===== config.mk =====
export PLATFORM = ihp-sg13g2
export DESIGN_NAME = rgb2y_pipe_flat
export DESIGN_NICKNAME = d
export VERILOG_FILES = /design/src/rtl/rgb2y_pipe_if.sv /design/src/rtl/rgb2y_pipe.sv /design/src/flat_wrapper.sv
export SDC_FILE = /design/constraint.sdc
export NUM_CORES = 1
export LEC_CHECK = 0
export BUFFER_PORTS_ARGS = -buffer_cell sg13g2_buf_2
export CAP_MARGIN = 25
export CORE_ASPECT_RATIO = 0.6
export CORE_UTILIZATION = 50
export CTS_BUF_LIST = sg13g2_buf_8
export DETAILED_ROUTE_END_ITERATION = 8
export PLACE_DENSITY = 0.8
export SKIP_LAST_GASP = 1
export SYNTH_ARGS = -nofsm -noshare
export SYNTH_HDL_FRONTEND = slang
export SYNTH_SLANG_ARGS = --single-unit

===== constraint.sdc =====
create_clock -name clk -period 2.25 [get_ports clk]
set_input_delay 0.1125 -clock clk [delete_from_list [all_inputs] [get_ports clk]]
set_output_delay 0.1125 -clock clk [all_outputs]
set_load 0.01 [all_outputs]

===== src/rtl/rgb2y_pipe_if.sv =====
// Pixel-stream bundle for rgb2y_pipe: capture-side inputs plus the luma, sync, event and position outputs.
// The slave modport is the converter side; the master modport is the source/sink side.
interface rgb2y_pipe_if #(
  parameter int COLORDEPTH = 8,
  parameter int CNT_W      = 12
);
  logic [3*COLORDEPTH-1:0] rgb_i;
  logic                    dv_i;
  logic                    hs_i;
  logic                    vs_i;
  logic                    coef_sel_i;

  logic [COLORDEPTH-1:0]   y_o;
  logic                    dv_o;
  logic                    hs_o;
  logic                    vs_o;
  logic                    line_end_o;
  logic                    frame_start_o;
  logic [CNT_W-1:0]        x_o;
  logic [CNT_W-1:0]        line_o;

  modport slave (
    input  rgb_i, dv_i, hs_i, vs_i, coef_sel_i,
    output y_o, dv_o, hs_o, vs_o, line_end_o, frame_start_o, x_o, line_o
  );

  modport master (
    output rgb_i, dv_i, hs_i, vs_i, coef_sel_i,
    input  y_o, dv_o, hs_o, vs_o, line_end_o, frame_start_o, x_o, line_o
  );
endinterface


===== src/rtl/rgb2y_pipe.sv =====
// RGB-to-luma converter, 3-stage pipeline: weighted products, rounded sum, saturated luma.
// Sync, line-end/frame-start pulses and pixel/line counters are aligned to the luma output.
module rgb2y_pipe #(
  parameter int COLORDEPTH = 8,
  parameter int COEF_W     = 8,
  parameter int KR0        = 77,
  parameter int KG0        = 150,
  parameter int KB0        = 29,
  parameter int KR1        = 54,
  parameter int KG1        = 183,
  parameter int KB1        = 19,
  parameter int ROUND      = 1,
  parameter int CNT_W      = 12
) (
  input  logic           clk,
  input  logic           rst,
  rgb2y_pipe_if.slave    bus
);

  localparam int D  = COLORDEPTH;
  localparam int PW = D + COEF_W + 1;
  localparam int SW = D + COEF_W + 3;

  localparam logic [COEF_W:0] KR0_C = (COEF_W+1)'(KR0);
  localparam logic [COEF_W:0] KG0_C = (COEF_W+1)'(KG0);
  localparam logic [COEF_W:0] KB0_C = (COEF_W+1)'(KB0);
  localparam logic [COEF_W:0] KR1_C = (COEF_W+1)'(KR1);
  localparam logic [COEF_W:0] KG1_C = (COEF_W+1)'(KG1);
  localparam logic [COEF_W:0] KB1_C = (COEF_W+1)'(KB1);

  localparam logic [SW-1:0]    HALF = (ROUND != 0) ? (SW'(1) << (COEF_W - 1)) : '0;
  localparam logic [SW-1:0]    YMAX = SW'((1 << D) - 1);
  localparam logic [CNT_W-1:0] CMAX = '1;

  function automatic logic [SW-1:0] round_bias(input logic [SW-1:0] s);
    return s + HALF;
  endfunction

  function automatic logic [D-1:0] sat_y(input logic [SW-1:0] s);
    logic [SW-1:0] q;
    q = s >> COEF_W;
    if (q > YMAX) return '1;
    return q[D-1:0];
  endfunction

  logic [D-1:0]     r_in, g_in, b_in;
  logic             sel_q, vs_rise, sel_eff;
  logic [COEF_W:0]  kr, kg, kb;

  logic [PW-1:0]    prod_r_p1, prod_g_p1, prod_b_p1;
  logic             dv_p1, hs_p1, vs_p1;
  logic [SW-1:0]    sum_p2;
  logic             dv_p2, hs_p2, vs_p2;
  logic [D-1:0]     y_p3;
  logic             dv_p3, hs_p3, vs_p3;
  logic             le_p3, fs_p3;
  logic             le_next, fs_next;
  logic [CNT_W-1:0] x_q, line_q;

  assign r_in = bus.dv_i ? bus.rgb_i[3*D-1:2*D] : '0;
  assign g_in = bus.dv_i ? bus.rgb_i[2*D-1:D]   : '0;
  assign b_in = bus.dv_i ? bus.rgb_i[D-1:0]     : '0;

  // vs_p1 holds the previous vs_i, so a rising edge lets the current pixel use the new set
  assign vs_rise = bus.vs_i & ~vs_p1;
  assign sel_eff = vs_rise ? bus.coef_sel_i : sel_q;

  always_comb begin
    kr = sel_eff ? KR1_C : KR0_C;
    kg = sel_eff ? KG1_C : KG0_C;
    kb = sel_eff ? KB1_C : KB0_C;
  end

  // Stage 1: weighted products
  always_ff @(posedge clk or negedge rst) begin
    if (!rst) begin
      prod_r_p1 <= '0;
      prod_g_p1 <= '0;
      prod_b_p1 <= '0;
      dv_p1     <= 1'b0;
      hs_p1     <= 1'b0;
      vs_p1     <= 1'b0;
      sel_q     <= 1'b0;
    end else begin
      prod_r_p1 <= PW'(kr) * PW'(r_in);
      prod_g_p1 <= PW'(kg) * PW'(g_in);
      prod_b_p1 <= PW'(kb) * PW'(b_in);
      dv_p1     <= bus.dv_i;
      hs_p1     <= bus.hs_i;
      vs_p1     <= bus.vs_i;
      sel_q     <= sel_eff;
    end
  end

  // Stage 2: rounded sum
  always_ff @(posedge clk or negedge rst) begin
    if (!rst) begin
      sum_p2 <= '0;
      dv_p2  <= 1'b0;
      hs_p2  <= 1'b0;
      vs_p2  <= 1'b0;
    end else begin
      sum_p2 <= round_bias(SW'(prod_r_p1) + SW'(prod_g_p1) + SW'(prod_b_p1));
      dv_p2  <= dv_p1;
      hs_p2  <= hs_p1;
      vs_p2  <= vs_p1;
    end
  end

  // Stage 3: saturated luma; events look one stage ahead so their pulses land on the dv_o/vs_o transitions
  assign le_next = dv_p3 & ~dv_p2;
  assign fs_next = vs_p2 & ~vs_p3;

  always_ff @(posedge clk or negedge rst) begin
    if (!rst) begin
      y_p3  <= '0;
      dv_p3 <= 1'b0;
      hs_p3 <= 1'b0;
      vs_p3 <= 1'b0;
      le_p3 <= 1'b0;
      fs_p3 <= 1'b0;
    end else begin
      y_p3  <= sat_y(sum_p2);
      dv_p3 <= dv_p2;
      hs_p3 <= hs_p2;
      vs_p3 <= vs_p2;
      le_p3 <= le_next;
      fs_p3 <= fs_next;
    end
  end

  always_ff @(posedge clk or negedge rst) begin
    if (!rst) begin
      x_q    <= '0;
      line_q <= '0;
    end else begin
      if (le_next)                    x_q <= '0;
      else if (dv_p3 && x_q != CMAX)  x_q <= x_q + CNT_W'(1);

      if (fs_next)                      line_q <= '0;
      else if (le_p3 && line_q != CMAX) line_q <= line_q + CNT_W'(1);
    end
  end

  assign bus.y_o           = y_p3;
  assign bus.dv_o          = dv_p3;
  assign bus.hs_o          = hs_p3;
  assign bus.vs_o          = vs_p3;
  assign bus.line_end_o    = le_p3;
  assign bus.frame_start_o = fs_p3;
  assign bus.x_o           = x_q;
  assign bus.line_o        = line_q;

endmodule


===== src/flat_wrapper.sv =====
// flat-port wrapper written by rule: the top's interface ports become plain ports
module rgb2y_pipe_flat 
#(
  parameter int COLORDEPTH = 8,
  parameter int COEF_W     = 8,
  parameter int KR0        = 77,
  parameter int KG0        = 150,
  parameter int KB0        = 29,
  parameter int KR1        = 54,
  parameter int KG1        = 183,
  parameter int KB1        = 19,
  parameter int ROUND      = 1,
  parameter int CNT_W      = 12
)
  (clk, rst, bus_rgb_i, bus_dv_i, bus_hs_i, bus_vs_i, bus_coef_sel_i, bus_y_o, bus_dv_o, bus_hs_o, bus_vs_o, bus_line_end_o, bus_frame_start_o, bus_x_o, bus_line_o);
  rgb2y_pipe_if #(.COLORDEPTH(COLORDEPTH), .CNT_W(CNT_W)) bus_i ();
  input  logic clk;
  input  logic rst;
  input wire logic [$bits(bus_i.rgb_i)-1:0] bus_rgb_i;
  input wire logic [$bits(bus_i.dv_i)-1:0] bus_dv_i;
  input wire logic [$bits(bus_i.hs_i)-1:0] bus_hs_i;
  input wire logic [$bits(bus_i.vs_i)-1:0] bus_vs_i;
  input wire logic [$bits(bus_i.coef_sel_i)-1:0] bus_coef_sel_i;
  output wire logic [$bits(bus_i.y_o)-1:0] bus_y_o;
  output wire logic [$bits(bus_i.dv_o)-1:0] bus_dv_o;
  output wire logic [$bits(bus_i.hs_o)-1:0] bus_hs_o;
  output wire logic [$bits(bus_i.vs_o)-1:0] bus_vs_o;
  output wire logic [$bits(bus_i.line_end_o)-1:0] bus_line_end_o;
  output wire logic [$bits(bus_i.frame_start_o)-1:0] bus_frame_start_o;
  output wire logic [$bits(bus_i.x_o)-1:0] bus_x_o;
  output wire logic [$bits(bus_i.line_o)-1:0] bus_line_o;
  assign bus_i.rgb_i = bus_rgb_i;
  assign bus_i.dv_i = bus_dv_i;
  assign bus_i.hs_i = bus_hs_i;
  assign bus_i.vs_i = bus_vs_i;
  assign bus_i.coef_sel_i = bus_coef_sel_i;
  assign bus_y_o = bus_i.y_o;
  assign bus_dv_o = bus_i.dv_o;
  assign bus_hs_o = bus_i.hs_o;
  assign bus_vs_o = bus_i.vs_o;
  assign bus_line_end_o = bus_i.line_end_o;
  assign bus_frame_start_o = bus_i.frame_start_o;
  assign bus_x_o = bus_i.x_o;
  assign bus_line_o = bus_i.line_o;
  rgb2y_pipe #(.COLORDEPTH(COLORDEPTH), .COEF_W(COEF_W), .KR0(KR0), .KG0(KG0), .KB0(KB0), .KR1(KR1), .KG1(KG1), .KB1(KB1), .ROUND(ROUND), .CNT_W(CNT_W)) u_core (.clk(clk), .rst(rst), .bus(bus_i));
endmodule

# Word-level counts from Yosys, hierarchy flattened
# Cells that the tools add are included.
word_totals:
  inputBits: 30
  ff_bits: 114
  elab_cells: 54
op_classes:
  n_lt_le_gt_ge: 1
  multipliers: 3
  n_addsub: 5
  eq_ne: 2
  reduce_logical: 4
  muxes: 14
  bitwise_logic: 6
op_table:
  columns: ["cell", "count"]
  rows:
  - ["9-bit by 8-bit multiplier with 17-bit output", 3]
  - ["12-bit two-way mux", 4]
  - ["8-bit two-way mux", 5]
  - ["12-bit by 1-bit adder with 12-bit output (second input constant)", 2]
  - ["12-bit != test (second input constant)", 2]
  - ["19-bit by 17-bit adder with 19-bit output", 1]
  - ["19-bit by 8-bit adder with 19-bit output (second input constant)", 1]
  - ["17-bit by 17-bit adder with 18-bit output", 1]
  - ["11-bit by 8-bit > comparator with 1-bit output (second input constant)", 1]
  - ["7-bit two-way mux", 1]
  - ["6-bit two-way mux", 1]
  - ["4-bit two-way mux", 1]
  - ["2-bit nonzero test", 2]
  - ["1-bit bitwise AND", 3]
  - ["1-bit NOT", 3]
  - ["1-bit logical AND", 2]
  - ["1-bit two-way mux", 2]

# Depth between registers and ports, before layout
# Gate-level depths: netlist (run 1).
depth:
  depth_word: 5
  ltp_mapped: 20
  mapped_depth_nobuf: 16

# Worst setup path after synthesis (run 1)
# Ideal clock, no wire load.
synth_timing:
  path_type: "register -> register"
  startpoint: "reg u_core.prod_g_p1[1]"
  endpoint: "reg u_core.sum_p2[16]"
  path_stages_with_launch: 18
  required_time_ns: 2.126
  synth_period_minus_slack_ns: 2.382
  setup_time_ns: 0.124
  t_arrival_ns: 2.258
  n_path_buf: 2
  path_slack_ns: -0.132
  cell_sequence: "dfrbpq_1 -> a22oi_1 -> o21ai_1 -> a221oi_1 -> buf_2 -> mux2_2 -> and2_1 -> buf_4 -> and4_1 -> a221oi_1 -> and4_1 -> a221oi_1 -> a221oi_1 -> o21ai_1 -> a21o_2 -> nand2_1 -> a21oi_2 -> or4_1"
synth_between:
  elab_chain_len: 3
synth_rtl:
  columns: ["item", "line", "source"]
  rows:
  - ["from (decl)", "rgb2y_pipe.sv:50", "logic [PW-1:0] prod_r_p1, prod_g_p1, prod_b_p1;"]
  - ["from (signal assigned)", "rgb2y_pipe.sv:86", "prod_g_p1 <= PW'(kg) * PW'(g_in);"]
  - ["17-bit by 17-bit adder with 18-bit output", "rgb2y_pipe.sv:103", "sum_p2 <= round_bias(SW'(prod_r_p1) + SW'(prod_g_p1) + SW'(prod_b_p1));"]
  - ["19-bit by 17-bit adder with 19-bit output", "rgb2y_pipe.sv:103", null]
  - ["19-bit by 8-bit adder with 19-bit output", "rgb2y_pipe.sv:36", "return s + HALF;"]
  - ["to (signal assigned)", "rgb2y_pipe.sv:103", null]
  - ["to (decl)", "rgb2y_pipe.sv:52", "logic [SW-1:0] sum_p2;"]
# Every way passes these cells.
# A chain may end at the register's enable or synchronous reset.

# Worst setup path in the final report (run 1)
layout_timing:
  startpoint: "reg u_core.prod_r_p1[0]"
  endpoint: "reg u_core.sum_p2[16]"
layout_between:
  elab_chain_len: 3
layout_rtl:
  columns: ["item", "line", "source"]
  rows:
  - ["from (decl)", "rgb2y_pipe.sv:50", null]
  - ["from (signal assigned)", "rgb2y_pipe.sv:85", "prod_r_p1 <= PW'(kr) * PW'(r_in);"]
  - ["17-bit by 17-bit adder with 18-bit output", "rgb2y_pipe.sv:103", null]
  - ["19-bit by 17-bit adder with 19-bit output", "rgb2y_pipe.sv:103", null]
  - ["19-bit by 8-bit adder with 19-bit output", "rgb2y_pipe.sv:36", null]
# Every way passes these cells.

==> impl_metrics.py, run 1 <==
metrics = {
    "run_status": {
        "status": "complete, but fails checks",
        "violations": "fanout limit, setup timing",
    },
    "global_route": {
        "grt_max_degree": 17,
        "grt_pass1_vias": 10700,
        "grt_overflow_total": 0,
        "grt_pass1_wl_um": 66300,
        "antenna_found_initial": 0,
        "grt_util_all_layers_pct": 10.7,
    },
    "power_and_ir_drop": {
        "power-per-cell-area_nw_per_um2": 389,
        "seq_power_share_pct": 35.5,
        "combinationalPowerShare_pct": 52.3,
        "p_int_w": 0.00555,
        "p_clk_share_pct": 12.2,
        "switchingPower_w": 0.00305,
        "peakVddDrop_mv": 13.3,
        "p_leak_nw": 920,
        "p_sw_share_pct": 35.5,
    },
    "die": {
        "ios": 67,
        "floorplan.initialDensity_pct": 50.7,
        "die_h_um": 180,
        "die_x_um": 277,
        "dieArea_um2": 49900,
        "core_area_um2": 34700,
        "tap_cells": 0,
        "core.rowCount": 38,
    },
    "critical_path": {
        "crit_arrival_ps": 2770,
        "required_ps": 2370,
        "cp_top_family": "compound AO/OA/AOI/OAI gates",
        "crit_buf_inv": 5,
        "timing.rr.start": "u_core.prod_r_p1[0]",
        "crit_path_max_fanout": 4,
        "reg2reg_depth": 19,
        "start_kind": "flip-flop",
        "criticalPathCategory": "reg2reg",
        "crit_path_end_kind": "flip-flop",
        "timing.rr.end": "u_core.sum_p2[16]",
        "crit_chain": "a22oi_1, o21ai_1, a221oi_1, buf_2, buf_1, mux2_2, and2_2, and4_1, a221oi_1, a21o_1, buf_2, nand3_1, buf_4, buf_1, a22oi_1, o21ai_1, and2_2, and3_1, or4_1",
        "cpPeakStageDelay_ps": 200,
        "cp_slowest_cell": "a221oi_1",
        "r2r_slack_ps": -400,
    },
    "cells_and_area": {
        "final_core_util_pct": 63.7,
        "area_delta_synth_final_pct": 25.7,
        "drive_gt1_share_pct": 12.9,
        "stdcell_area_um2": 22100,
        "diodes": 0,
        "nets": 1876,
    },
    "clocking": {
        "cts_buffer_depth": 2,
        "h-tree-depth": 4,
        "clk_latency_ps": 240,
        "cts-root-buf": "buf_8",
        "cts_sinks": 98,
        "cts_tree": "built",
        "clkSlewWorstSetupHoldPaths_ps": 40,
        "cts-buffers-inserted": 17,
    },
    "synthesis": {
        "synth_top_cell_by_area": "dfrbpq_1",
        "ys_seq_area_share_pct": 27.3,
        "yosys_warnings": 1,
        "syn-num-nets": 1421,
        "yosysMostFrequentCell": "nor2_1",
        "ys_top_cells_by_count": "nor2_1, o21ai_1, xnor2_1, nand2_1, a21oi_1",
        "yosys_register_bits": 98,
        "avgSynthCellArea_um2": 12.6,
        "synth.area.top_cells": "dfrbpq_1, xnor2_1, o21ai_1, nor2_1, a21oi_1",
        "synth_top_area_share_pct": 27.3,
        "syn-instance-count": 1391,
        "synthFlopType": "dfrbpq_1",
        "synth_cell_types": 42,
        "synth.cell_area_um2": 17600,
    },
    "placement": {
        "io_buffers": 66,
        "post-dp-hpwl_um": 31700,
        "gp_congestion": 0.488,
        "preCtsSetupSlack_ps": -381,
        "placedInstanceArea_um2": 20300,
    },
    "min_path": {
        "hold_class": "in2async",
    },
    "detailed_routing": {
        "routedWlPerCell_um": 22.1,
        "postRouteAntennaNets": 0,
        "route.detailed.drc": 0,
        "drt_iter0_markers": 922,
        "vias_per_cell": 6.02,
        "dr.pass1.iters": 4,
        "wl_um": 41100,
        "vias": 11200,
    },
    "timing": {
        "finalClockSkew_ps": 9.37,
        "tightest_slew_ps": 349,
        "clock.fmax_mhz": 377,
        "rsz0062_at_grt": "true",
        "finalCritPeriodShare_pct": 118,
        "drv_fanout": 1,
        "min_period_ps": 2650,
        "hold_viol_final": 0,
        "finalWorstSetupSlack_ps": -403,
        "slew_viol_final": 0,
        "slew_headroom_pct": 86.1,
        "finalSetupViolations": 28,
        "fin_tns_setup_ps": -5580,
    },
    "flow_run": {
        "cap_violations": 0,
    },
}
-- layout by cell type (no fill, tap or decap), drive strengths merged, types with 8 or more instances in the layout --
| cell type | Yosys | routed |
|---|---|---|
| and3 | 17 | 17 |
| xor2 | 65 | 65 |
| nand2b | 36 | 36 |
| buf | 108 | 559 |
| nand4 | 15 | 15 |
| mux2 | 16 | 16 |
| a21o | 35 | 35 |
| nand2 | 117 | 117 |
| nor2b | 24 | 24 |
| nor3 | 43 | 43 |
| dfrbpq | 98 | 98 |
| and4 | 8 | 8 |
| or2 | 20 | 20 |
| inv | 58 | 73 |
| a22oi | 34 | 34 |
| a221oi | 30 | 30 |
| nor2 | 163 | 163 |
| or3 | 11 | 11 |
| nand3 | 65 | 65 |
| xnor2 | 119 | 119 |
| and2 | 33 | 33 |
| a21oi | 108 | 108 |
| o21ai | 154 | 154 |
-- cell type report --
class,count,area [um2]
fill,1829,12600
multi-input combinational,1126,11700
clock buffer,17,401
clock inverter,15,81.6
sequential,98,4810
inverter,58,347
timing repair buffer,544,4710
tie,1,7.26
-- through the flow --
step / power, W / instances / hold WS (ps)
2_1_floorplan: 0.00581 / 1391 / 145
3_3_place_gp: 0.00685 / 1743 / 184
3_5_place_dp: 0.00702 / 1743 / 184
4_1_cts: 0.00836 / 1852 / 89.8
5_1_grt: 0.00916 / 1859 / 79.8
6_report: 0.00861 / 1859 / 112
-- power groups by stage --
stage / registers [W] / clock network (W) / logic [W]
after floorplan: 0.00299 / 0 / 0.00282
after global placement: 0.00306 / 0 / 0.00379
after detailed placement: 0.00307 / 0 / 0.00395
after CTS: 0.00305 / 0.00107 / 0.00424
after global routing: 0.00308 / 0.00113 / 0.00494
final: 0.00305 / 0.00105 / 0.00450
-- how the worst max path moves through the flow --
stage,start,to,slack [ps],cells after the start
global placement,bus_vs_i,u_core.prod_g_p1[15],-230,19
detailed placement,u_core.prod_r_p1[1],u_core.sum_p2[15],-380,17
floorplan,u_core.prod_r_p1[1],u_core.sum_p2[15],-120,17
finish,u_core.prod_r_p1[0],u_core.sum_p2[16],-400,19
global route,u_core.prod_g_p1[1],u_core.sum_p2[15],-550,20
CTS,u_core.prod_g_p1[1],u_core.sum_p2[16],-290,18
-- logic make-up (layout without fill, tap and decap cells) --
family                    after synthesis  in the layout  share of synthesized area (%)
DFF                                    98             98                           27.3
muxes                                  16             16                           1.68
AOI/OAI and AO/OA                     361            361                           20.7
buffers and inverters                 166            634                           7.26
and+or+nand+nor                       565            565                           27.8
other                                   1              1                         0.0413
xor gates and xnor gates              184            184                           15.2
-- flip-flops by register name (all words and copies together), names as in the netlist, 8 cells and up --
name and cells:
u_core.prod_g_p1 16, u_core.prod_r_p1 15, u_core.bus.x_o 12, u_core.sum_p2 10, u_core.bus.line_o 12, u_core.bus.y_o 8
u_core.prod_b_p1 13
-- repair_timing --
action                                  in CTS  in global routing
hold endpoints to repair                     2                  0
setup buffers                               81                 32
endpoints found under the setup margin      24                 31
gates resized for setup                     65                 43
hold buffers                                 2                  0
pin swaps                                   89                 84
-- metal layers --
layer,GRT usage (%),routed length [um]
Metal5,0,14
Metal4,0.387,2000
Metal3,17.3,18500
Metal2,26.0,20600
Power figures use the tool's default switching activity.
==> run 2, diff against run 1 <==
- GPL_TIMING_DRIVEN: default -> 0
- SKIP_CTS_REPAIR_TIMING: default -> 1
==> run 2 against run 1 <==
The run still ends with fanout limit, setup timing unresolved. Clock power about the same. Wire length rose by 8.2%. Sequential power fell by 2%. Largest cell class unchanged.
==> impl_metrics.py, run 2 (synthesis results as in run 1) <==
metrics = {
    "flow_run": {
        "cap_violations": 0,
    },
    "min_path": {
        "hold_class": "in2reg",
    },
    "global_route": {
        "grt_max_degree": 17,
        "grt_util_all_layers_pct": 11.1,
        "grt_overflow_total": 0,
        "antenna_found_initial": 0,
        "grt_pass1_vias": 10100,
        "grt_pass1_wl_um": 66500,
    },
    "die": {
        "floorplan.initialDensity_pct": 50.7,
        "ios": 67,
        "dieArea_um2": 49900,
        "tap_cells": 0,
        "core_area_um2": 34700,
        "die_h_um": 180,
        "core.rowCount": 38,
        "die_x_um": 277,
    },
    "timing": {
        "rsz0062_at_grt": "true",
        "finalClockSkew_ps": 8.55,
        "finalCritPeriodShare_pct": 126,
        "slew_headroom_pct": 86.2,
        "drv_fanout": 1,
        "tightest_slew_ps": 346,
        "min_period_ps": 2840,
        "finalSetupViolations": 27,
        "clock.fmax_mhz": 353,
        "hold_viol_final": 0,
        "slew_viol_final": 0,
        "finalWorstSetupSlack_ps": -585,
    },
    "critical_path": {
        "crit_chain": "nor2b_2, mux2_1, buf_8, buf_16, buf_16, buf_16, buf_16, o21ai_1, a221oi_1, o21ai_1, and2_1, xnor2_1, xnor2_1, xor2_1, nand3_1, o21ai_1, or2_1, a22oi_1, a21o_1, buf_1, a21oi_2",
        "cpPeakStageDelay_ps": 220,
        "required_ps": 2340,
        "start_kind": "flip-flop",
        "criticalPathCategory": "reg2reg",
        "cpMostUsedCell": "buf_16",
        "crit_arrival_ps": 2930,
        "crit_buf_inv": 6,
        "cp_slowest_cell": "o21ai_1",
        "crit_path_max_fanout": 7,
        "cp_top_family": "compound AO/OA/AOI/OAI gates",
        "crit_path_end_kind": "flip-flop",
    },
    "clocking": {
        "cts_tree": "built",
        "cts-buffers-inserted": 17,
        "cts_sinks": 98,
        "h-tree-depth": 4,
        "clkSlewWorstSetupHoldPaths_ps": 30,
        "clk_latency_ps": 230,
        "cts_buffer_depth": 2,
        "cts-root-buf": "buf_8",
    },
    "cells_and_area": {
        "drive_gt1_share_pct": 13.5,
        "diodes": 0,
        "nets": 1693,
        "final_cell_mix": "buf_1, o21ai_1, nor2_1",
        "layout_commonest_cell": "buf_1",
        "stdcell_area_um2": 21200,
        "multi_input_area_um2": 11800,
        "area_delta_synth_final_pct": 20.7,
        "regArea_um2": 4810,
        "regMostFlops": "u_core.prod_g_p1",
        "largest_reg_flops": 16,
        "reg_top3": "u_core.prod_g_p1: 16 flops, u_core.prod_r_p1: 15 flops, u_core.prod_b_p1: 13 flops",
        "fillers": 1850,
    },
    "placement": {
        "gp_congestion": 0.512,
        "io_buffers": 51,
        "placedInstanceArea_um2": 18800,
        "post-dp-hpwl_um": 34700,
        "preCtsSetupSlack_ps": -1290,
    },
    "detailed_routing": {
        "vias_per_cell": 6.53,
        "route.detailed.drc": 0,
        "routedWlPerCell_um": 26.5,
        "dr.pass1.iters": 5,
        "drt_iter0_markers": 784,
        "postRouteAntennaNets": 0,
        "vias": 10900,
        "wl_um": 44500,
    },
    "power_and_ir_drop": {
        "p_int_w": 0.00541,
        "power-per-cell-area_nw_per_um2": 394,
        "p_clk_share_pct": 12.3,
        "seq_power_share_pct": 36.0,
        "switchingPower_w": 0.00294,
        "p_sw_share_pct": 35.2,
        "p_leak_nw": 977,
        "peakVddDrop_mv": 29.9,
        "combinationalPowerShare_pct": 51.7,
    },
    "run_status": {
        "violations": "fanout limit, setup timing",
        "status": "complete, but fails checks",
    },
}
[run 2: cell count changes in the layout (fill, tap and decap cells not counted), moves of 4 or more]
cell / change
nor2_2: -4
buf_4: +10
nor2_1: +4
buf_1: -167
buf_16: +9
buf_8: +4
dfrbpq_2: +4
buf_2: -40
dfrbpq_1: -4
[run 2: path summary, 6_finish.rpt]
| path | start | endpoint | slack (ps) | cells after the start |
|---|---|---|---|---|
| max reg2reg | u_core.vs_p1 | u_core.prod_r_p1[14] | -590 | 21 |
| min | bus_rgb_i[0] | u_core.prod_b_p1[1] | 150 | 4 |
| max in group asynchronous | rst | u_core.prod_b_p1[2] | 1180 | 5 |
| min reg2reg | u_core.hs_p2 | u_core.bus.hs_o | 190 | 0 |
| max | u_core.vs_p1 | u_core.prod_r_p1[14] | -590 | 21 |
| min in group asynchronous | rst | u_core.prod_r_p1[9] | 480 | 3 |
[run 2: power groups by stage]
stage / clock [W] / sequential [W] / combinational [W]
floorplan: 0 / 0.00299 / 0.00282
global placement: 0 / 0.00302 / 0.00344
detailed placement: 0 / 0.00302 / 0.00368
CTS: 0.00105 / 0.00300 / 0.00369
global route: 0.00111 / 0.00303 / 0.00470
finish: 0.00103 / 0.00300 / 0.00432
[run 2: per-stage QoR]
step | TNS, ps | power, W | util (%) | hold WS, ps | cells
finish | -8760 | 0.00835 | 61.2 | 150 | 1675
global route | -13900 | 0.00885 | 61.2 | 147 | 1675
CTS | -38010 | 0.00774 | 55.6 | -53.5 | 1564
detailed placement | -37060 | 0.00670 | 54.2 | 184 | 1533
global placement | -8500 | 0.00646 | 52.3 | 185 | 1442
floorplan | -316 | 0.00581 | - | 145 | 1391
[run 2: metal layers]
layer / GRT usage [%] / routed length, um
Metal2: 24.6 / 20000
Metal3: 19.6 / 21000
Metal4: 0.232 / 2910
Metal5: 0.228 / 565
[run 2: area by class of cell]
class                   count  area share (%)
plain buffers             104            5.74
clock buffers              17            1.89
flip-flops and latches     98            22.7
inverters                  58            1.66
multi-input cells        1126            55.5
clock inverters            14           0.359
tie cells                   1          0.0342
repair buffers            257            12.2
[run 2: worst min-delay path: stages]
cell,delay (ps)
buf_1,80
nand2_1,50
xor2_1,80
nor2_1,30
==> run 3, diff against run 2 <==
- CORE_UTILIZATION: 50 -> 42
- PLACE_DENSITY: 0.8 -> 0.7
==> run 3 against run 2 <==
Critical endpoint is now u_core.sum_p2[15]. Cell area fell by 0.56%. Critical path type unchanged. Clock power about the same. Clock skew hardly changed. Largest cell class unchanged. Final cell count about the same. Largest power group unchanged. Combinational power up 2%. Global-route usage is 1.4 points lower. Register-to-register slack improved by 100 ps. Sequential power about the same. The flow still finishes with violations (fanout limit, setup timing). Clock-buffer cell count unchanged. First-iteration DRC count is 14% lower. Fmax up 3.7%.
==> impl_metrics.py, run 3 (synthesis results as in run 1) <==
metrics = {
    "timing": {
        "finalClockSkew_ps": 8.15,
        "finalWorstSetupSlack_ps": -485,
        "slew_viol_final": 0,
        "drv_fanout": 1,
        "finalSetupViolations": 27,
        "clock.fmax_mhz": 366,
        "rsz0062_at_grt": "true",
        "tightest_slew_ps": 318,
        "fin_tns_setup_ps": -8270,
        "min_period_ps": 2740,
        "hold_viol_final": 0,
        "finalCritPeriodShare_pct": 122,
        "slew_headroom_pct": 87.3,
    },
    "cells_and_area": {
        "final_cell_mix": "buf_1, o21ai_1, nor2_1",
        "layout_commonest_cell": "buf_1",
        "reg_top3": "u_core.prod_g_p1: 16 flops, u_core.prod_r_p1: 15 flops, u_core.prod_b_p1: 13 flops",
        "regMostFlops": "u_core.prod_g_p1",
        "area_delta_synth_final_pct": 20.0,
        "final_core_util_pct": 51.6,
        "diodes": 0,
        "nets": 1693,
        "drive_gt1_share_pct": 13.3,
        "largest_reg_flops": 16,
        "stdcell_area_um2": 21100,
        "fillers": 2409,
    },
    "die": {
        "die_h_um": 193,
        "tap_cells": 0,
        "ios": 67,
        "core.rowCount": 41,
        "dieArea_um2": 57900,
        "core_area_um2": 40800,
        "floorplan.initialDensity_pct": 43.0,
        "die_x_um": 299,
    },
    "power_and_ir_drop": {
        "peakVddDrop_mv": 22.0,
        "power-per-cell-area_nw_per_um2": 400,
        "p_leak_nw": 1350,
        "power_w": 0.00844,
    },
    "global_route": {
        "grt_max_degree": 17,
        "grt_pass1_wl_um": 66700,
        "grt_pass1_vias": 10100,
        "antenna_found_initial": 0,
        "grt_overflow_total": 0,
        "grt_util_all_layers_pct": 9.69,
    },
    "critical_path": {
        "required_ps": 2360,
        "start_kind": "flip-flop",
        "crit_arrival_ps": 2850,
        "crit_chain": "a22oi_1, o21ai_1, a221oi_1, buf_2, o21ai_1, xnor2_1, buf_1, and4_1, a221oi_1, buf_2, and4_1, a221oi_1, buf_2, a221oi_1, buf_2, o21ai_1, a21o_2, a22oi_1, nor3_2, xnor2_1",
        "timing.rr.end": "u_core.sum_p2[15]",
        "criticalPathCategory": "reg2reg",
        "cpPeakStageDelay_ps": 210,
        "crit_path_end_kind": "flip-flop",
        "timing.rr.start": "u_core.prod_r_p1[1]",
        "cp_slowest_cell": "dfrbpq_2",
        "reg2reg_depth": 20,
        "r2r_slack_ps": -490,
        "crit_path_max_fanout": 5,
    },
    "clocking": {
        "cts_buffer_depth": 2,
        "clkSlewWorstSetupHoldPaths_ps": 40,
        "cts_tree": "built",
        "cts_sinks": 98,
        "cts-buffers-inserted": 17,
        "cts-root-buf": "buf_8",
        "h-tree-depth": 4,
        "clk_latency_ps": 230,
    },
    "detailed_routing": {
        "postRouteAntennaNets": 0,
        "wl_um": 44400,
        "routedWlPerCell_um": 26.5,
        "drt_iter0_markers": 673,
        "dr.pass1.iters": 7,
        "vias": 10700,
        "vias_per_cell": 6.36,
        "route.detailed.drc": 0,
    },
    "min_path": {
        "hold_start": "bus_rgb_i[0]",
        "hold_depth": 4,
        "hold_class": "in2reg",
        "min_to": "u_core.prod_b_p1[1]",
    },
    "flow_run": {
        "cap_violations": 0,
    },
    "placement": {
        "io_buffers": 51,
        "placedInstanceArea_um2": 18800,
        "gp_congestion": 0.485,
        "post-dp-hpwl_um": 35300,
    },
    "run_status": {
        "violations": "fanout limit, setup timing",
        "status": "complete, but fails checks",
    },
}
[run 3: worst max-delay path by stage]
| stage | start | cells past startpoint | to | slack (ps) |
|---|---|---|---|---|
| after floorplan | u_core.prod_r_p1[1] | 17 | u_core.sum_p2[15] | -120 |
| after detailed placement | bus_vs_i | 22 | u_core.prod_g_p1[13] | -1250 |
| final | u_core.prod_r_p1[1] | 20 | u_core.sum_p2[15] | -490 |
| after global routing | u_core.vs_p1 | 23 | u_core.prod_g_p1[15] | -690 |
| after CTS | u_core.vs_p1 | 21 | u_core.prod_g_p1[13] | -1300 |
| after global placement | bus_dv_i | 13 | u_core.prod_r_p1[13] | -550 |
[run 3: where the power goes]
group | switching, W | internal [W]
sequential | 0.000157 | 0.00284
clock | 0.000457 | 0.000571
combinational | 0.00236 | 0.00205
total | 0.00297 | 0.00546
[run 3: layout make-up]
type                    instances  area, um2  share of cell area, %
repair buffers                257       2530                   12.0
clock inverters                15       81.6                  0.387
tie cells                       1       7.26                 0.0344
flip-flops and latches         98       4810                   22.8
multi-input cells            1126      11700                   55.7
plain buffers                 104       1160                   5.52
inverters                      58        352                   1.67
clock buffers                  17        401                   1.90
[run 3: metrics by stage]
stage | worst slack [ps] | std cells | hold WS, ps
5_1_grt | -687 | 1676 | 136
6_report | -485 | 1676 | 153
2_1_floorplan | -124 | 1391 | 145
3_3_place_gp | -549 | 1442 | 185
4_1_cts | -1300 | 1566 | -54.0
3_5_place_dp | -1250 | 1534 | 184
[run 3: worst max-delay path: cells and delay by family, from the launching register on]
kind	cells	cell delay, ps
compound gates	10	1250
xor+xnor	2	260
buf+inv	5	620
flops	1	210
simple gates	3	290
[run 3: routing by layer]
layer | GRT usage [%] | vias up | wire (um)
Metal1 | - | 5373 | -
Metal2 | 20.2 | 4795 | 19900
Metal3 | 18.3 | 448 | 22100
Metal4 | 0.319 | 38 | 1960
Metal5 | 0.0771 | - | 518
